--- src/rtl/ram_master.sv ---
// ram_master: converts byte/half/word load-store requests into accesses on one
// NO_CHANGE byte-write RAM port. Stores and errors respond one cycle after
// accept; loads wait one extra cycle for RAM read data.
module ram_master #(
    parameter  int DATA_DEPTH = 1024,
    localparam int AW         = $clog2(DATA_DEPTH)
) (
    input  logic          clk,
    input  logic          rst,
    input  logic          req_valid,
    output logic          req_ready,
    input  logic          req_write,
    input  logic [31:0]   req_addr,
    input  logic [1:0]    req_size,
    input  logic          req_unsigned,
    input  logic [31:0]   req_data,
    output logic          rsp_valid,
    input  logic          rsp_ready,
    output logic [31:0]   rsp_data,
    output logic          rsp_error,
    output logic          ram_en,
    output logic [3:0]    ram_we,
    output logic [AW-1:0] ram_addr,
    output logic [31:0]   ram_di,
    input  logic [31:0]   ram_do
);

    typedef enum logic [1:0] {IDLE, READ, RESP} state_t;

    state_t      state, state_nxt;
    logic        accept;
    logic        req_err;
    logic        addr_oor;

    // Load context captured at accept and consumed in READ.
    logic [1:0]  off_p1;
    logic [1:0]  size_p1;
    logic        uns_p1;

    // Byte-lane write enables for a store of the given size at byte offset off.
    function automatic logic [3:0] store_mask(input logic [1:0] size, input logic [1:0] off);
        logic [3:0] m;
        case (size)
            2'b00:   m = 4'b0001 << off;
            2'b01:   m = 4'b0011 << off;
            default: m = 4'b1111;
        endcase
        return m;
    endfunction

    // Replicate right-aligned store data across all lanes; the mask picks the live ones.
    function automatic logic [31:0] store_lanes(input logic [1:0] size, input logic [31:0] data);
        logic [31:0] d;
        case (size)
            2'b00:   d = {4{data[7:0]}};
            2'b01:   d = {2{data[15:0]}};
            default: d = data;
        endcase
        return d;
    endfunction

    // Pick the addressed byte/half from the RAM word and sign- or zero-extend it.
    function automatic logic [31:0] load_extend(input logic [31:0] word, input logic [1:0] off,
                                                input logic [1:0] size, input logic uns);
        logic signed [7:0]  b;
        logic signed [15:0] h;
        logic [31:0]        r;
        b = $signed(word[{off, 3'b000} +: 8]);
        h = $signed(off[1] ? word[31:16] : word[15:0]);
        case (size)
            2'b00:   r = uns ? {24'd0, b} : {{24{b[7]}}, b};
            2'b01:   r = uns ? {16'd0, h} : {{16{h[15]}}, h};
            default: r = word;
        endcase
        return r;
    endfunction

    assign addr_oor = ({2'b00, req_addr[31:2]} >= 32'(DATA_DEPTH));
    assign req_err  = (req_size == 2'b11) ||
                      ((req_size == 2'b01) && req_addr[0]) ||
                      ((req_size == 2'b10) && (req_addr[1:0] != 2'b00)) ||
                      addr_oor;
    assign accept   = req_valid && req_ready;

    // State register; reset returns to IDLE at once, dropping any load in flight.
    always_ff @(posedge clk or posedge rst) begin
        if (rst) state <= IDLE;
        else     state <= state_nxt;
    end

    // Next-state: stores and errors go straight to RESP, loads pass through READ.
    always_comb begin
        state_nxt = state;
        case (state)
            IDLE: if (accept) state_nxt = (req_err || req_write) ? RESP : READ;
            READ: state_nxt = RESP;
            RESP: if (rsp_ready) state_nxt = IDLE;
            default: state_nxt = IDLE;
        endcase
    end

    // Handshake and RAM strobes; the RAM is only touched in a legal accept cycle.
    always_comb begin
        req_ready = (state == IDLE) && !rst;
        rsp_valid = (state == RESP);
        ram_en    = 1'b0;
        ram_we    = 4'b0000;
        ram_addr  = req_addr[AW+1:2];
        ram_di    = store_lanes(req_size, req_data);
        if (accept && !req_err) begin
            ram_en = 1'b1;
            if (req_write) ram_we = store_mask(req_size, req_addr[1:0]);
        end
    end

    // Response registers: cleared on accept (error flag set as needed), filled from RAM in READ.
    always_ff @(posedge clk or posedge rst) begin
        if (rst) begin
            rsp_data  <= 32'd0;
            rsp_error <= 1'b0;
        end else if (accept) begin
            rsp_data  <= 32'd0;
            rsp_error <= req_err;
        end else if (state == READ) begin
            rsp_data  <= load_extend(ram_do, off_p1, size_p1, uns_p1);
            rsp_error <= 1'b0;
        end
    end

    // Load context capture; pure data, so no reset.
    always_ff @(posedge clk) begin
        if (accept) begin
            off_p1  <= req_addr[1:0];
            size_p1 <= req_size;
            uns_p1  <= req_unsigned;
        end
    end

endmodule

--- config.mk ---
export PLATFORM = ihp-sg13g2
export DESIGN_NAME = ram_master
export DESIGN_NICKNAME = d
export VERILOG_FILES = /design/src/rtl/ram_master.sv
export SDC_FILE = /design/constraint.sdc
export NUM_CORES = 1
export LEC_CHECK = 0
export ABC_AREA = 1
export BUFFER_PORTS_ARGS = -buffer_cell sg13g2_buf_2
export CAP_MARGIN = 20
export CORE_ASPECT_RATIO = 1.25
export CORE_MARGIN = 20
export CORE_UTILIZATION = 43
export CTS_BUF_LIST = sg13g2_buf_8
export CTS_CLUSTER_DIAMETER = 150
export CTS_CLUSTER_SIZE = 5
export DETAILED_ROUTE_END_ITERATION = 6
export GPL_TIMING_DRIVEN = 0
export PLACE_DENSITY_LB_ADDON = 0.08
export SLEW_MARGIN = 20
export SYNTH_ARGS = -nofsm -noshare
export SYNTH_HDL_FRONTEND = slang
export SYNTH_SLANG_ARGS = --single-unit
--- constraint.sdc ---
create_clock -name clk -period 1.1 [get_ports clk]
set_input_delay 0.11 -clock clk [delete_from_list [all_inputs] [get_ports clk]]
set_output_delay 0.11 -clock clk [all_outputs]
set_load 0.01 [all_outputs]
--- ihp-sg13g2_excerpts/config.mk ---
# Excerpt of ihp-sg13g2/config.mk
# The design's config.mk overrides what is set with ?=.
export DONT_USE_CELLS += \
sg13g2_lgcp_1 \
sg13g2_sighold \
sg13g2_slgcp_1 \
sg13g2_dfrbp_2
export IO_PLACER_V ?= Metal2
export IO_PLACER_H ?= Metal3
export MIN_ROUTING_LAYER    ?= Metal2
export MAX_ROUTING_LAYER    ?= Metal5
--- ihp-sg13g2_excerpts/tech.lef ---
# Excerpt of ihp-sg13g2/lef/sg13g2_tech.lef
LAYER Metal1
  TYPE ROUTING ;
  DIRECTION HORIZONTAL ;
  PITCH 0.42 ;
  WIDTH 0.16 ;
END Metal1
LAYER Metal2
  TYPE ROUTING ;
  DIRECTION VERTICAL ;
  PITCH 0.48 ;
  WIDTH 0.20 ;
END Metal2
LAYER Metal3
  TYPE ROUTING ;
  DIRECTION HORIZONTAL ;
  PITCH 0.42 ;
  WIDTH 0.20 ;
END Metal3
LAYER Metal4
  TYPE ROUTING ;
  DIRECTION VERTICAL ;
  PITCH 0.48 ;
  WIDTH 0.20 ;
END Metal4
LAYER Metal5
  TYPE ROUTING ;
  DIRECTION HORIZONTAL ;
  PITCH 0.42 ;
  WIDTH 0.20 ;
END Metal5
# Excerpt of ihp-sg13g2/lef/sg13g2_stdcell.lef
SITE CoreSite
  CLASS CORE ;
  SIZE 0.48 BY 3.78 ;
END CoreSite
--- ihp-sg13g2_excerpts/setRC.tcl ---
# Excerpt of ihp-sg13g2/setRC.tcl
# Resistance in kohm and capacitance in pF, per um of wire. Final timing uses extracted values instead.
set_layer_rc -layer Metal2 -resistance 2.53519E-03 -capacitance 1.69121E-04
set_layer_rc -layer Metal3 -resistance 1.54329E-03 -capacitance 1.82832E-04
set_layer_rc -layer Metal4 -resistance 6.31424E-04 -capacitance 1.66454E-04
set_layer_rc -layer Metal5 -resistance 6.84051E-04 -capacitance 8.57431E-05
set_wire_rc -signal -resistance 2.07259E-03 -capacitance 1.73072E-04
set_wire_rc -clock -resistance 2.48603E-03 -capacitance 1.44812E-04
--- ihp-sg13g2_excerpts/cells.lib ---
/* Excerpt of the cell library that the flow read, with its values unchanged. Cells: for some kinds
   of gate, the type with the most total area after synthesis of run 1. It also covers part of the
   worst setup path after synthesis of run 1. Delay tables are given for some arcs of that path, cut
   to the rows and columns near its slews and loads. Of an arc's conditions, only those that set its
   delay on the path are kept. Everything else is left out. */
/* ihp-sg13g2/lib/sg13g2_stdcell_typ_1p20V_25C.lib */
library (sg13g2_stdcell_typ_1p20V_25C) {
  delay_model : table_lookup;
  capacitive_load_unit (1,pf);
  leakage_power_unit : "1pW";
  time_unit : "1ns";
  voltage_unit : "1V";
  input_threshold_pct_fall : 50;
  input_threshold_pct_rise : 50;
  nom_temperature : 25;
  nom_voltage : 1.2;
  output_threshold_pct_fall : 50;
  output_threshold_pct_rise : 50;
  slew_lower_threshold_pct_fall : 20;
  slew_lower_threshold_pct_rise : 20;
  slew_upper_threshold_pct_fall : 80;
  slew_upper_threshold_pct_rise : 80;
  operating_conditions (sg13g2_stdcell_typ_1p20V_25C) {
    process : 1;
    temperature : 25;
    voltage : 1.2;
  }
  lu_table_template (TIMING_DELAY_7x7ds1) {
    variable_1 : input_net_transition;
    variable_2 : total_output_net_capacitance;
  }
  cell (sg13g2_buf_4) {
    area : 14.5152;
    pin (X) {
      direction : "output";
      function : "A";
      timing () {
        related_pin : "A";
        timing_sense : positive_unate;
        timing_type : combinational;
        cell_fall (TIMING_DELAY_7x7ds1) {
          index_1 ("0.0186, 0.0966");
          index_2 ("0.001, 0.0936");
          values ( \
            "0.0624446, 0.126646", \
            "0.0998451, 0.165055" \
          );
        }
      }
    }
    pin (A) {
      direction : "input";
      capacitance : 0.00370215;
    }
  }
  cell (sg13g2_dfrbpq_1) {
    area : 48.9888;
    cell_leakage_power : 510.516;
    pin (Q) {
      direction : "output";
      function : "IQ";
      timing () {
        related_pin : "CLK";
        timing_sense : non_unate;
        timing_type : rising_edge;
        cell_fall (TIMING_DELAY_7x7ds1) {
          index_1 ("0.0186, 0.0966, 0.174");
          index_2 ("0.001, 0.0234");
          values ( \
            "0.154285, 0.209118", \
            "0.191894, 0.246853", \
            "0.217177, 0.272107" \
          );
        }
      }
    }
    pin (CLK) {
      direction : "input";
      capacitance : 0.00276968;
    }
    pin (D) {
      direction : "input";
      capacitance : 0.00141962;
    }
    pin (RESET_B) {
      direction : "input";
      capacitance : 0.00508666;
    }
    ff (IQ,IQN) {
      clear : "RESET_B'";
      clocked_on : "CLK";
      next_state : "D";
    }
  }
  cell (sg13g2_inv_1) {
    area : 5.4432;
    cell_leakage_power : 63.0032;
    pin (Y) {
      direction : "output";
      function : "!(A)";
    }
    pin (A) {
      direction : "input";
      capacitance : 0.00286745;
    }
  }
  cell (sg13g2_nand2_1) {
    area : 7.2576;
    cell_leakage_power : 81.2456;
    pin (Y) {
      direction : "output";
      function : "!(A*B)";
    }
    pin (A) {
      direction : "input";
      capacitance : 0.00288593;
    }
    pin (B) {
      direction : "input";
      capacitance : 0.00297812;
    }
  }
  cell (sg13g2_nand2_2) {
    area : 10.8864;
    pin (Y) {
      direction : "output";
      function : "!(A*B)";
      timing () {
        related_pin : "B";
        timing_sense : negative_unate;
        timing_type : combinational;
        cell_rise (TIMING_DELAY_7x7ds1) {
          index_1 ("0.0186, 0.0966");
          index_2 ("0.001, 0.0468");
          values ( \
            "0.0246127, 0.0903247", \
            "0.0487727, 0.133504" \
          );
        }
        cell_fall (TIMING_DELAY_7x7ds1) {
          index_1 ("0.174, 0.3294");
          index_2 ("0.001, 0.0468");
          values ( \
            "0.0707263, 0.201703", \
            "0.0874377, 0.253501" \
          );
        }
      }
    }
    pin (A) {
      direction : "input";
      capacitance : 0.00559162;
    }
    pin (B) {
      direction : "input";
      capacitance : 0.00571313;
    }
  }
  cell (sg13g2_nor3_2) {
    area : 16.3296;
    pin (Y) {
      direction : "output";
      function : "!(A+B+C)";
      timing () {
        related_pin : "A";
        timing_sense : negative_unate;
        timing_type : combinational;
        cell_rise (TIMING_DELAY_7x7ds1) {
          index_1 ("0.0186, 0.0966");
          index_2 ("0.001, 0.0468");
          values ( \
            "0.0698204, 0.274513", \
            "0.0948904, 0.301871" \
          );
        }
      }
    }
    pin (A) {
      direction : "input";
      capacitance : 0.00575969;
    }
    pin (B) {
      direction : "input";
      capacitance : 0.0057518;
    }
    pin (C) {
      direction : "input";
      capacitance : 0.00557185;
    }
  }
  cell (sg13g2_o21ai_1) {
    area : 9.072;
    cell_leakage_power : 126.64;
    pin (Y) {
      direction : "output";
      function : "!((A1+A2)*B1)";
      timing () {
        related_pin : "B1";
        timing_sense : negative_unate;
        timing_type : combinational;
        when : "(!A1 * A2)";
        cell_rise (TIMING_DELAY_7x7ds1) {
          index_1 ("0.0186, 0.0966");
          index_2 ("0.001, 0.0234");
          values ( \
            "0.0262113, 0.103863", \
            "0.049992, 0.147256" \
          );
        }
      }
    }
    pin (A1) {
      direction : "input";
      capacitance : 0.00337155;
    }
    pin (A2) {
      direction : "input";
      capacitance : 0.0033406;
    }
    pin (B1) {
      direction : "input";
      capacitance : 0.00320963;
    }
  }
}
Word level (Yosys, flattened, before mapping)
Index checks and enable logic that the tools add are counted.
Operators by class
  $add $sub $neg: 0
  multiply operators: 0
  divide/modulo/power cells: 0
  magnitude comparators: 1
  equality and inequality tests: 8
  shift-type cells: 3
  mux-type cells: 17
  bitwise operators: 0
  reductions and logical operators: 17
Operators by type and width (count)
  $mux 32: 4
  $pmux 32 s2: 2
  $shiftx 32x6->8: 1
  $ge 30x11->1 const B: 1
  $mux 16: 1
  $mux 4: 2
  $pmux 4 s2: 1
  $eq 2x1->1 const B: 3
  $eq 2x2->1 const B: 3
  $logic_not 2->1: 3
  $mux 2: 3
  $pmux 2 s3: 1
  $logic_and 1x1->1: 5
  $logic_or 1x1->1: 4
  $reduce_bool 2->1: 2
  $shl 1x2->4 const A: 1
  $shl 2x2->4 const A: 1
  $mux 1: 3
  $logic_not 1->1: 2
  $ne 2x1->1 const B: 1
  $ne 2x2->1 const B: 1
  $reduce_and 2->1: 1
Storage, ports and cells
  bits in registers: 40
  latch bits: 0
  bits in writable memories: 0
  memory bits (read-only): 0
  input bits: 104
  output and inout bits: 82
  logic and storage cells: 52
  memories: 0

Logic depth before layout (Yosys ltp)
Gate-level depths: netlist of run 1.
  depth in word-level cells: 9
  gate-level depth with buffers: 11
  depth with buffers taken out: 9

Worst setup path before layout of run 1
OpenSTA, ideal clock, no wires.
  kind: flip-flop to flip-flop
  start point: reg size_p1[1]
  end point: reg rsp_data[15]
  arrival: 0.875 ns
  data required time: 0.972 ns
  path slack: 0.097 ns
  stages on the path, launching flop included: 10
  path through: dfrbpq_1 buf_4 nor3_2 nand2_2 nand2_2 nand2_2 buf_4 nand2_1 nand2_1 o21ai_1
On the way
  longest elaborated chain between the ends: 4
RTL lines
  from (decl): line 37  | logic [1:0] size_p1;
  from (signal assigned): line 134  | size_p1 <= req_size;
  $eq 2x1->1 or $logic_not 2->1 (tied branches): line 70  | case (size)
  $pmux 32 s2 (*): line 70
  $mux 32 (*): line 124  | end else if (state == READ) begin
  $mux 32 (*): line 121  | end else if (accept) begin
  to (signal assigned): line 125  | rsp_data <= load_extend(ram_do, off_p1, size_p1, uns_p1);
  to (decl): line 19  | output logic [31:0] rsp_data,
Every way passes the cells marked *; elsewhere a longest branch is shown, timed or not. The select of a mux whose other input is x is not followed.
A chain may end at the register's enable or synchronous reset.

Worst setup path in the final report of run 1
  start point: reg state[1]
  end point: out ram_we[3]
On the way
  longest elaborated chain between the ends: 5
RTL lines
  from (decl): line 30  | state_t state, state_nxt;
  from (signal assigned): line 88  | else state <= state_nxt;
  $logic_not 2->1: line 104  | req_ready = (state == IDLE) && !rst;
  $logic_and 1x1->1: line 104
  $logic_and 1x1->1: line 83  | assign accept = req_valid && req_ready;
  $logic_and 1x1->1: line 110  | if (accept && !req_err) begin
  $mux 4: line 110
  to (decl): line 22  | output logic [3:0] ram_we,
Every way passes these cells.

The excerpt's cells in the synthesized netlist of run 1
Instances and area
  dfrbpq_1: count 40, area 1959.6 µm²
  nand2_1: count 159, area 1154.0 µm²
  o21ai_1: count 38, area 344.7 µm²
  inv_1: count 46, area 250.4 µm²
  nor3_2: count 3, area 49.0 µm²
  buf_4: count 3, area 43.5 µm²
  nand2_2: count 4, area 43.5 µm²
  other types (14): count 135, area 1255.3 µm²
  total: count 428, area 5100.0 µm²

Cell delays on the worst setup path before layout of run 1
OpenSTA, ideal clock, no wires.
Start of the path
  kind: flip-flop to flip-flop
  clock arrival at the launching flip-flop: 0.0000 ns
Arc by arc
  dfrbpq_1: pins CLK -> Q, edge in and out rise -> fall, input slew 0.0000 ns, fanout 1, load 0.0036 pF, cell delay 0.1515 ns
  buf_4: pins A -> X, edge in and out fall -> fall, input slew 0.0218 ns, fanout 8, load 0.0270 pF, cell delay 0.0820 ns
  nor3_2: pins A -> Y, edge in and out fall -> rise, input slew 0.0354 ns, fanout 9, load 0.0306 pF, cell delay 0.2079 ns
  nand2_2: pins B -> Y, edge in and out rise -> fall, input slew 0.2247 ns, fanout 1, load 0.0055 pF, cell delay 0.0901 ns
  nand2_2: pins B -> Y, edge in and out fall -> rise, input slew 0.0525 ns, fanout 2, load 0.0086 pF, cell delay 0.0474 ns
  nand2_2: pins A -> Y, edge in and out rise -> fall, input slew 0.0371 ns, fanout 6, load 0.0185 pF, cell delay 0.0730 ns
  buf_4: pins A -> X, edge in and out fall -> fall, input slew 0.0696 ns, fanout 10, load 0.0285 pF, cell delay 0.1061 ns
  nand2_1: pins B -> Y, edge in and out fall -> rise, input slew 0.0378 ns, fanout 1, load 0.0029 pF, cell delay 0.0387 ns
  nand2_1: pins A -> Y, edge in and out rise -> fall, input slew 0.0300 ns, fanout 1, load 0.0031 pF, cell delay 0.0426 ns
  o21ai_1: pins B1 -> Y, edge in and out fall -> rise, input slew 0.0439 ns, fanout 1, load 0.0014 pF, cell delay 0.0355 ns
At the end point
  arrival: 0.8750 ns
  data required time: 0.9721 ns
  path slack: 0.0971 ns

==> results.md, run 1 <==
| Group | Item | Value |
|:---|:---|:---|
| clock tree | Root buffer cell | buf_8 |
| critical path | Cell Chain, Critical Path | nor3_2 > nand2_2 > nor3_2 > nand2_2 > nor2b_1 > buf_2 |
| synth | Predominant post-synthesis flop cell | dfrbpq_1 |
| power | IR drop worst, VDD | 4.79 mV |
| global route | Antenna violations before repair | 0 |
| cells and area | Final core area utilization | 66.3% |
| clock tree | Cts bufs inserted | 9 |
| global route | Maximum number of pins on one net before global-route repair | 9 |
| floorplanning | Die width | 137 um |
| critical path | Critical path class | flop to primary output |
| timing | Post-Route Skew | 0.00385 ns |
| detailed routing | Post-route DRC | 0 |
| detailed routing | Metal2 layer wirelength in the final routing | 8100 um |
| floorplanning | Starting density of the core | 44.9% |
| global route | Via count of the first global-routing pass | 3360 |
| synth | #FFs+latches synth | 40 |
| detailed routing | Number of nets still failing antenna checks after routing | 0 |
| cells and area | Storage element area | 1970 um2 |
| critical path | Kind of cell with the highest combined delay on the critical path | simple AND/OR/NAND/NOR gates |
| floorplanning | Die area | 22200 um2 |
| synth | Count of mapped cells out of synthesis | 428 |
| timing | Pins over their fanout limit | 0 |
| cells and area | Number of nets in the final layout | 759 |
| worst hold path | Start point of the worst hold path | req_unsigned |
| critical path | Number of cells on the worst reg-to-reg path | 10 |
| cells and area | Number of antenna cells inserted | 0 |
| timing | TNS Setup | 0 ns |
| power | Static Leakage | 287 nW |
| synth | Area share of the largest cell type after synthesis | 38.4% |
| synth | Cell Area, Synth | 5100 um2 |
| global route | Overall routing resource usage | 9.50% |
| place | Number of cells in the design after placement | 632 |
| detailed routing | Via density | 5.20 |
| clock tree | Number of clock sinks seen by CTS | 40 |
| detailed routing | DRC violation total after the first TritonRoute iteration | 157 |
| cells and area | Number of standard cells in the final layout excluding fillers | 653 |
| clock tree | TritonCTS clock tree | done |
| clock tree | CTS max path bufs | 2 |
| synth | Cell taking the most area after synthesis | dfrbpq_1 |
| critical path | Largest stage delay on the critical path | 0.19 ns |
| worst hold path | Worst Hold Endpoint | uns_p1 |
| detailed routing | Final wirelength | 15900 um |
| detailed routing | Iteration count of the initial detailed-routing pass | 4 |
| critical path | Max Fanout on Critical Path | 4 |
| cells and area | Share of layout cells above drive strength 1 | 37.5% |
| detailed routing | Number of vias in the routed layout | 3395 |
| floorplanning | Total number of tap cells | 0 |
| critical path | Startpoint kind of the worst setup timing path | flop |
| detailed routing | Per-cell routed wire length | 24.3 um |
| floorplanning | I/O pin count | 186 |
| timing | Setup repair after global routing missed its margin | yes |
| place | Count of buffers inserted at the top-level ports | 175 |
| cells and area | Count of fill cells added during filler insertion | 620 |
| clock tree | Reg clk slew, reported paths | 0.03 ns |
| critical path | Worst R2R Setup Slack | 0.04 ns |
| critical path | Arrival @ worst endpoint | 0.98 ns |
| timing | Final count of hold timing violations | 0 |
| synth | Top post-synthesis cells by count | nand2_1 (159), inv_1 (46), dfrbpq_1 (40) |
| detailed routing | Metal3 WL | 7010 um |
| detailed routing | Metal4 wire length | 762 um |
| timing | Pin slew with the least headroom to its limit | 0.234 ns |
| floorplanning | Area of the placeable core | 11400 um2 |
| cells and area | Area growth from synthesis to final layout | 47.6% |
| timing | Number of failing setup endpoints in the final timing report | 0 |
| timing | Max frequency | 915 MHz |
| timing | Worst rel slew slack | 90.7% |
| run | Max-Cap Viols | 0 |
| detailed routing | Highest routed layer | Metal4 |
| critical path | Critical path endpoint category | primary output |
| critical path | Endpoint of the lowest-slack register-to-register path | rsp_data[16] |
| critical path | Worst R2R Start | size_p1[1] |
| timing | Tcrit/Tclk final | 99.3% |
| floorplanning | Height of the die | 162 um |
| global route | Total overflow reported by the global router | 0 |
| critical path | Required time of the worst setup path | 0.99 ns |
| clock tree | # H-tree levels | 3 |
| global route | Global-route wire length before repair | 22900 um |
| critical path | Critical path's slowest cell | dfrbpq_2 |
| synth | Sequential fraction of the synthesis area | 38.4% |
| synth | Cell with the most instances after synthesis | nand2_1 |
| critical path | Buffers & Inverters on Critical Path | 1 |
| power | Power per unit of standard cell area | 538 nW/um2 |
| synth | Mean area per synthesized cell | 11.9 um2 |
| synth | Post-synth cell types | 21 |
| worst hold path | Hold path cells | 3 |
| timing | Final worst path period need | 1.09 ns |
| worst hold path | Class of the most critical hold timing path | input port to flop |
| outcome | Outcome | completed |
| floorplanning | Std-Cell Rows | 31 |
| place | HPWL Detailed | 13400 um |
| cells and area | Multi-input gate area | 2660 um2 |
| synth | Warning count from the yosys run | 1 |
| timing | Max-slew violation total from the final report | 0 |
| clock tree | Worst skew pair latency | 0.17 ns |
| synth | Top area cells in the synthesized netlist | dfrbpq_1 (38%), nand2_1 (23%), o21ai_1 (6.8%) |
| place | Final weighted congestion in routability-driven placement | 0.626 |
[flip-flops by register name, indices dropped and copies added (netlist names)]
register   flops
uns_p1         1
size_p1        2
rsp_data      32
state          2
rsp_error      1
off_p1         2
[per-stage QoR]
stage          area (um2)  hold slack, ns  worst slack, ns  total power (W)
3_3_place_gp         6720           0.283           -0.132          0.00288
3_5_place_dp         6900           0.283           -0.298          0.00293
2_1_floorplan        5130           0.224           0.0971          0.00256
4_1_cts              7300           0.115          0.00140          0.00396
6_report             7530           0.129          0.00730          0.00405
5_1_grt              7530           0.133          -0.0452          0.00422
[metal layers]
metal / vias to the layer above / GRT usage [%]
Metal3: 110 / 14.8
Metal4: 0 / 0.106
Metal2: 1466 / 24.3
Metal5: - / 0
Metal1: 1819 / -
[final cells by class]
| class | instances | share of cell area [%] |
|---|---|---|
| Buffer | 37 | 4.72 |
| Clock buffer | 9 | 2.82 |
| Inverter | 47 | 3.54 |
| Multi-Input combinational cell | 303 | 35.3 |
| Sequential cell | 40 | 26.1 |
| Tie cell | 5 | 0.482 |
| Timing Repair Buffer | 212 | 27.1 |
[how the worst max path moves through the flow]
stage | startpoint | to | slack, ns | cells past startpoint
2_1_floorplan | size_p1[1] | rsp_data[15] | 0.1 | 9
4_1_cts | state[0] | ram_we[3] | 0.001 | 6
3_3_place_gp | rst | rsp_data[4] | -0.13 | 2
3_5_place_dp | state[1] | rsp_data[5] | -0.30 | 9
5_1_grt | state[1] | ram_we[3] | -0.05 | 6
6_report | state[1] | ram_we[3] | 0.007 | 6
[repair_timing]
item	CTS	global route
hold buffers	0	0
setup buffers	6	7
endpoints found under the setup margin	45	34
gates resized for setup	35	36
pin swaps	4	11
[worst reg2reg max path, stage by stage, from the launching register on]
cell and delay [ns]:
dfrbpq_1 0.18, buf_8 0.08, buf_2 0.10, nor2_2 0.07, and2_1 0.11, nand2_2 0.07
buf_8 0.09, buf_4 0.09, nand3_1 0.05, nand2_1 0.07, nand2_2 0.04
[power breakdown]
part / internal (W) / switching (W) / total (W)
logic: 0.000508 / 0.000554 / 0.00106
clock network: 0.000599 / 0.000358 / 0.000958
registers: 0.00201 / 0.0000188 / 0.00203
[layout by cell type, fill, tap and decap left out, drive strengths merged]
master	n
nor3	4
and2	1
nand2b	3
dfrbpq	40
o21ai	38
nand3	34
a22oi	8
inv	47
nand2	163
tiehi	5
nor2	28
buf	258
mux2	13
nor2b	2
a21oi	9
[cells by family after synthesis]
logic type	after synthesis	synth area share, %
AND/OR/NAND/NOR	235	35.9
flip-flops	40	38.4
AO/OA/AOI/OAI	55	10.1
other	1	0.142
buffers and inverters	84	10.9
multiplexers	13	4.62
No activity file was read; power rests on OpenSTA's default activity.
==> run 2: changes to the inputs <==
--- a/config.mk
+++ b/config.mk
@@ -9,7 +9,6 @@
 export BUFFER_PORTS_ARGS = -buffer_cell sg13g2_buf_2
 export CAP_MARGIN = 20
 export CORE_ASPECT_RATIO = 1.25
-export CORE_MARGIN = 20
 export CORE_UTILIZATION = 43
 export CTS_BUF_LIST = sg13g2_buf_8
 export CTS_CLUSTER_DIAMETER = 150
==> results.md, run 2 (synthesized netlist as in run 1, its figures left out) <==
| Group | Item | Value | vs previous |
|:---|:---|:---|:---|
| floorplanning | I/O pin count | 186 | unchanged |
| global route | Via count of the first global-routing pass | 3516 | +4.6% |
| critical path | Required time of the worst setup path | 1.14 ns | +0.15 ns |
| place | Final weighted congestion in routability-driven placement | 0.603 | -3.8% |
| timing | Max-slew violation total from the final report | 0 | unchanged |
| global route | Antenna violations before repair | 0 | unchanged |
| detailed routing | Final wirelength | 15800 um | -0.15% |
| floorplanning | Die area | 20800 um2 | -6.6% |
| detailed routing | Metal2 layer wirelength in the final routing | 8160 um | +0.75% |
| outcome | Violated checks | setup timing |  |
| power | Net switching share of the total power | 23.2% | +0.27 points |
| place | Post-placement worst setup slack | -0.289 ns | +0.00899 ns |
| place | Number of cells in the design after placement | 632 | unchanged |
| power | Static Leakage | 278 nW | -3.2% |
| timing | Number of failing setup endpoints in the final timing report | 16 | +16 |
| clock tree | Root buffer cell | buf_8 |  |
| timing | Pins over their fanout limit | 0 | unchanged |
| cells and area | Largest register FFs | 32 | unchanged |
| clock tree | Number of buffers added to fix hold violations after cts | 0 | unchanged |
| floorplanning | Height of the die | 157 um | -3.1% |
| power | Internal power contribution | 0.00315 W | +0.92% |
| timing | Final worst path period need | 1.12 ns | +0.0234 ns |
| cells and area | Area growth from synthesis to final layout | 51.2% |  |
| outcome | Outcome | complete, but fails checks |  |
| place | Count of buffers inserted at the top-level ports | 175 | unchanged |
| cells and area | Largest register by flop count | rsp_data |  |
| place | Placed Instance Area | 6900 um2 | unchanged |
| detailed routing | Per-cell routed wire length | 23.8 um | -2.2% |
| place | HPWL Detailed | 13200 um | -1.5% |
| detailed routing | Metal3 WL | 6710 um | -4.2% |
| critical path | Max Fanout on Critical Path | 5 | +1 |
| timing | Tcrit/Tclk final | 101% | +2.1 points |
| clock tree | Cts bufs inserted | 9 | unchanged |
| detailed routing | Number of nets still failing antenna checks after routing | 0 | unchanged |
| critical path | Critical path class | flop to flop |  |
| critical path | Arrival @ worst endpoint | 1.16 ns | +0.18 ns |
| run | Max-Cap Viols | 0 | unchanged |
| power | Flop pwr share | 49.4% | -0.8 points |
| clock tree | Worst skew pair latency | 0.17 ns | about the same |
| clock tree | Number of clock sinks seen by CTS | 40 | unchanged |
| timing | Pin slew with the least headroom to its limit | 0.231 ns | -0.00328 ns |
| floorplanning | Area of the placeable core | 11400 um2 | unchanged |
| detailed routing | DRC violation total after the first TritonRoute iteration | 210 | +34% |
| critical path | Critical path's slowest cell | dfrbpq_1 |  |
| detailed routing | Metal4 wire length | 970 um | +27% |
| power | Switching Power | 0.000954 W | +2.5% |
| cells and area | Leading cell types in the layout, fill and taps excluded | buf_2 (182), nand2_1 (138), buf_1 (63) |  |
| power | Clock share of power | 23.3% | -0.3 points |
| global route | Maximum number of pins on one net before global-route repair | 9 | unchanged |
| floorplanning | Total number of tap cells | 0 | unchanged |
| cells and area | Share of layout cells above drive strength 1 | 37.2% | -0.34 points |
| cells and area | Most common cell after layout, fill and taps aside | buf_2 |  |
| critical path | Critical path endpoint category | flop |  |
| power | Power per unit of standard cell area | 532 nW/um2 | -1.1% |
| detailed routing | Via density | 5.20 | about the same |
| timing | Final count of hold timing violations | 0 | unchanged |
| cells and area | Number of antenna cells inserted | 0 | unchanged |
| critical path | Buffers & Inverters on Critical Path | 4 | +3 |
| cells and area | Number of nets in the final layout | 773 | +1.8% |
| timing | Worst rel slew slack | 90.8% | +0.13 points |
| timing | Worst slack on hold paths | 0.121 ns | -0.00721 ns |
| global route | Total overflow reported by the global router | 0 | unchanged |
| clock tree | CTS max path bufs | 2 | unchanged |
| worst hold path | Class of the most critical hold timing path | input port to flop |  |
| timing | Max frequency | 896 MHz | -2.1% |
| power | Combinational share of power | 27.3% | +1.1 points |
| cells and area | Number of standard cells in the final layout excluding fillers | 667 | +2.1% |
| detailed routing | Post-route DRC | 0 | unchanged |
| clock tree | # H-tree levels | 3 | unchanged |
| detailed routing | Iteration count of the initial detailed-routing pass | 4 | unchanged |
| power | IR drop worst, VDD | 5.27 mV | +10% |
| floorplanning | Die width | 132 um | -3.6% |
| clock tree | TritonCTS clock tree | done |  |
| detailed routing | Number of vias in the routed layout | 3466 | +2.1% |
| floorplanning | Std-Cell Rows | 31 | unchanged |
| clock tree | Reg clk slew, reported paths | 0.03 ns | about the same |
| timing | Setup repair after global routing missed its margin | yes |  |
| critical path | Largest stage delay on the critical path | 0.18 ns | about the same |
| floorplanning | Starting density of the core | 44.9% | unchanged |
| critical path | Kind of cell with the highest combined delay on the critical path | simple AND/OR/NAND/NOR gates |  |
| critical path | CP dominant cell by count | nand2_2 |  |
| timing | Worst-case setup margin in the final layout | -0.0161 ns | -0.0234 ns |
| global route | Global-route wire length before repair | 23100 um | +0.88% |
| timing | Post-Route Skew | 0.00229 ns | -0.00156 ns |
| global route | Overall routing resource usage | 10.1% | +0.64 points |
| cells and area | Post-route cell area | 7710 um2 | +2.4% |
| critical path | Cell Chain, Critical Path | buf_8 > nor3_2 > buf_8 > nand2_2 > nand2_2 > nand2_2 > buf_8 > buf_8 > nand2_2 > nand2_2 > o21ai_1 |  |
| critical path | Startpoint kind of the worst setup timing path | flop |  |
run 2: cell types whose count changed in the layout (fill, tap and decap cells not counted), moves of 2 or more:
cell,before,now
buf_1,50,63
nand2_1,143,138
nand2_2,20,25
buf_2,184,182
buf_8,18,20
inv_2,3,1
nor2_1,22,24
nor2_2,6,4
run 2: layer usage:
metal	part of all wire (%)	up-vias	GRT usage, %
Metal2	51	1489	26.9
Metal5	0	-	0
Metal1	-	1842	-
Metal3	42	135	14.9
Metal4	6.1	0	0.461
run 2: tightest hold or removal path: cells and delay by family:
kind,cells,cell delay (ns)
AND/OR/NAND/NOR,1,0.03
AO/OA/AOI/OAI,1,0.04
buffers and inverters,1,0.05
run 2: area by class of cell:
type	count	area (um2)
plain buffers	37	385
fillers	624	3650
inverters	47	269
clock buffers	9	212
tie cells	5	36.3
multi-input cells	303	2670
flip-flops and latches	40	1970
repair buffers	226	2180
run 2: repair_timing:
| action | CTS | global route |
|---|---|---|
| setup buffers | 8 | 19 |
| setup endpoints to repair | 47 | 39 |
| pin swaps | 5 | 8 |
| resized for setup | 35 | 42 |
run 2: power groups by stage:
| stage | Clock (W) | Sequential, W | Combinational (W) |
|---|---|---|---|
| after floorplan | 0 | 0.00204 | 0.000524 |
| after global placement | 0 | 0.00204 | 0.000835 |
| after detailed placement | 0 | 0.00204 | 0.000897 |
| after CTS | 0.000980 | 0.00202 | 0.000977 |
| after global routing | 0.00104 | 0.00203 | 0.00121 |
| final | 0.000957 | 0.00203 | 0.00112 |
run 2: worst paths after layout:
| kind | cells past startpoint | from | slack [ns] | endpoint |
|---|---|---|---|---|
| min reg2reg | 2 | rsp_data[27] | 0.29 | rsp_data[27] |
| max in group asynchronous | 4 | rst | 0.37 | rsp_data[14] |
| min | 3 | req_unsigned | 0.12 | uns_p1 |
| max reg2reg | 11 | size_p1[1] | -0.02 | rsp_data[14] |
| min in group asynchronous | 3 | rst | 0.39 | rsp_data[7] |
| max | 11 | size_p1[1] | -0.02 | rsp_data[14] |
run 2: per-stage QoR:
| step | utilization [%] | TNS (ns) | power [W] |
|---|---|---|---|
| floorplan | - | 0 | 0.00256 |
| global placement | 59.1 | -6.86 | 0.00288 |
| detailed placement | 60.7 | -7.19 | 0.00294 |
| CTS | 64.4 | 0 | 0.00398 |
| global route | 67.9 | -1.88 | 0.00429 |
| finish | 67.9 | -0.0972 | 0.00410 |
==> run 3: changes to the inputs <==
--- a/config.mk
+++ b/config.mk
@@ -9,8 +9,8 @@
 export BUFFER_PORTS_ARGS = -buffer_cell sg13g2_buf_2
 export CAP_MARGIN = 20
 export CORE_ASPECT_RATIO = 1.25
-export CORE_UTILIZATION = 43
-export CTS_BUF_LIST = sg13g2_buf_8
+export CORE_UTILIZATION = 42
+export CTS_BUF_LIST = sg13g2_buf_8 sg13g2_buf_16
 export CTS_CLUSTER_DIAMETER = 150
 export CTS_CLUSTER_SIZE = 5
 export DETAILED_ROUTE_END_ITERATION = 6
==> results.md, run 3 (synthesized netlist as in run 1, its figures left out) <==
| Group | Item | Value | vs previous |
|:---|:---|:---|:---|
| detailed routing | Via density | 5.19 | -0.17% |
| cells and area | Largest register by flop count | rsp_data |  |
| run | Max-Cap Viols | 0 | unchanged |
| global route | Metal2 global-route usage | 24.9% | -2.0 points |
| cells and area | Most common cell after layout, fill and taps aside | buf_2 |  |
| global route | Overall routing resource usage | 9.81% | -0.33 points |
| global route | Maximum number of pins on one net before global-route repair | 9 | unchanged |
| critical path | Required time of the worst setup path | 1.15 ns | about the same |
| clock tree | CTS max path bufs | 2 | unchanged |
| global route | Via count of the first global-routing pass | 3528 | +0.34% |
| power | Power per unit of standard cell area | 535 nW/um2 | +0.57% |
| power | Static Leakage | 306 nW | +10% |
| floorplanning | Std-Cell Rows | 32 | +3.2% |
| clock tree | # H-tree levels | 3 | unchanged |
| clock tree | Root buffer cell | buf_8 |  |
| critical path | Largest stage delay on the critical path | 0.18 ns | about the same |
| clock tree | Worst skew pair latency | 0.18 ns | about the same |
| floorplanning | Starting density of the core | 43.1% | -1.8 points |
| clock tree | Cts bufs inserted | 9 | unchanged |
| critical path | Startpoint kind of the worst setup timing path | flop |  |
| timing | Setup repair after global routing missed its margin | yes |  |
| floorplanning | Die area | 21100 um2 | +1.8% |
| floorplanning | Total number of tap cells | 0 | unchanged |
| place | Count of buffers inserted at the top-level ports | 175 | unchanged |
| place | Final weighted congestion in routability-driven placement | 0.598 | -0.81% |
| critical path | Critical path endpoint category | flop |  |
| critical path | Critical path class | flop to flop |  |
| clock tree | Number of clock sinks seen by CTS | 40 | unchanged |
| timing | Final count of hold timing violations | 0 | unchanged |
| floorplanning | I/O pin count | 186 | unchanged |
| cells and area | Number of nets in the final layout | 772 | -0.13% |
| power | Overall Power | 0.00408 W | -0.47% |
| cells and area | Count of fill cells added during filler insertion | 698 | +12% |
| global route | Antenna violations before repair | 0 | unchanged |
| cells and area | Final core area utilization | 64.4% | -3.4 points |
| timing | Max frequency | 906 MHz | +1.1% |
| timing | Final worst path period need | 1.10 ns | -0.0120 ns |
| detailed routing | Per-cell routed wire length | 23.1 um | -2.5% |
| critical path | Max Fanout on Critical Path | 8 | +3 |
| clock tree | Reg clk slew, reported paths | 0.03 ns | about the same |
| global route | Metal3 track demand over resource | 15.1% | +0.27 points |
| cells and area | Area growth from synthesis to final layout | 49.6% |  |
| critical path | Arrival @ worst endpoint | 1.16 ns | about the same |
| worst hold path | Class of the most critical hold timing path | input port to flop |  |
| detailed routing | Number of nets still failing antenna checks after routing | 0 | unchanged |
| global route | Global-route wire length before repair | 22500 um | -2.8% |
| timing | Pin slew with the least headroom to its limit | 0.262 ns | +0.0311 ns |
| floorplanning | Height of the die | 158 um | +0.92% |
| place | Placed Instance Area | 6900 um2 | unchanged |
| critical path | Cell Chain, Critical Path | buf_8 > buf_1 > nor3_2 > nand2_2 > nand2_2 > nand2_2 > buf_8 > buf_16 > nand3_1 > nand2_1 > nand2_1 |  |
| critical path | CP dominant cell by count | nand2_2 |  |
| cells and area | Share of layout cells above drive strength 1 | 37.4% | +0.21 points |
| timing | Tcrit/Tclk final | 100% | -1.1 points |
| floorplanning | Die width | 134 um | +0.87% |
| floorplanning | Area of the placeable core | 11800 um2 | +4.2% |
| outcome | Violated checks | setup timing |  |
| place | Post-placement worst setup slack | -0.341 ns | -0.0518 ns |
| cells and area | Post-route cell area | 7630 um2 | -1.0% |
| global route | Global Route Metal4 Usage | 0.545% | +0.084 points |
| outcome | Outcome | complete, but fails checks |  |
| detailed routing | DRC violation total after the first TritonRoute iteration | 165 | -21% |
| global route | Most utilized layer in the global route result | Metal2 |  |
| detailed routing | Number of vias in the routed layout | 3455 | -0.32% |
| timing | Worst rel slew slack | 89.6% | -1.2 points |
| timing | Pins over their fanout limit | 0 | unchanged |
| cells and area | Largest register FFs | 32 | unchanged |
| detailed routing | Final wirelength | 15400 um | -2.7% |
| global route | Total overflow reported by the global router | 0 | unchanged |
| timing | Number of failing setup endpoints in the final timing report | 1 | -15 |
| detailed routing | Iteration count of the initial detailed-routing pass | 4 | unchanged |
| clock tree | TritonCTS clock tree | done |  |
| cells and area | Leading cell types in the layout, fill and taps excluded | buf_2 (187), nand2_1 (144), buf_1 (61) |  |
| timing | Post-Route Skew | 0.00507 ns | +0.00278 ns |
| timing | Worst-case setup margin in the final layout | -0.00413 ns | +0.0120 ns |
| cells and area | Number of antenna cells inserted | 0 | unchanged |
| critical path | Critical path's slowest cell | dfrbpq_1 |  |
| place | HPWL Detailed | 12900 um | -2.5% |
| detailed routing | Post-route DRC | 0 | unchanged |
| timing | Max-slew violation total from the final report | 0 | unchanged |
| power | IR drop worst, VDD | 14.5 mV | +180% |
run 3: cell types whose count changed in the layout (fill, tap and decap cells not counted), moves of 2 or more:
cell / change
nor2_2: +3
buf_1: -2
buf_8: -2
inv_2: +2
buf_2: +5
nand2_1: +6
nand2_2: -6
nor2_1: -3
run 3: worst paths after layout:
kind / slack [ns] / endpoint / depth (start not counted) / from
hold reg to reg: 0.29 / rsp_data[18] / 2 / rsp_data[18]
hold / removal: 0.12 / uns_p1 / 3 / req_unsigned
setup reg to reg: -0.004 / rsp_data[31] / 11 / size_p1[1]
max in group asynchronous: 0.11 / rsp_data[14] / 5 / rst
min in group asynchronous: 0.39 / rsp_data[8] / 3 / rst
setup / recovery: -0.004 / rsp_data[31] / 11 / size_p1[1]
run 3: area by class of cell:
cell class	count	area, um2	share of cell area, %
tie cells	5	36.3	0.476
clock buffers	9	212	2.78
repair buffers	225	2120	27.7
multi-input cells	303	2660	34.9
inverters	47	267	3.50
flip-flops and latches	40	1970	25.8
plain buffers	37	368	4.83
run 3: through the flow:
| step | setup TNS [ns] | instances | hold WS, ns |
|---|---|---|---|
| 4_1_cts | 0 | 653 | 0.103 |
| 3_3_place_gp | -7.33 | 607 | 0.283 |
| 3_5_place_dp | -7.82 | 632 | 0.286 |
| 5_1_grt | -0.866 | 666 | 0.110 |
| 6_report | -0.00413 | 666 | 0.116 |
| 2_1_floorplan | 0 | 432 | 0.224 |
run 3: report_power, final:
| part | total [W] | switching [W] | internal (W) |
|---|---|---|---|
| clock | 0.000974 | 0.000374 | 0.000599 |
| sequential | 0.00203 | 0.0000184 | 0.00201 |
| combinational | 0.00108 | 0.000559 | 0.000520 |
| total | 0.00408 | 0.000951 | 0.00313 |
run 3: what timing repair did:
action | 4_1_cts | 5_1_grt
endpoints found under the setup margin | 48 | 36
resized for setup | 34 | 38
setup buffers | 12 | 16
hold buffers | 0 | 0
pin swaps | 6 | 11
run 3: per-layer routing:
metal | share of wire [%] | wire length [um]
Metal2 | 52 | 7970
Metal3 | 43 | 6660
Metal4 | 5.1 | 782
Metal5 | 0 | 0
run 3: critical path: cells and delay by family (launching register included):
kind,cells,cell delay [ns]
buf+inv,4,0.35
flops,1,0.18
simple gates,7,0.45
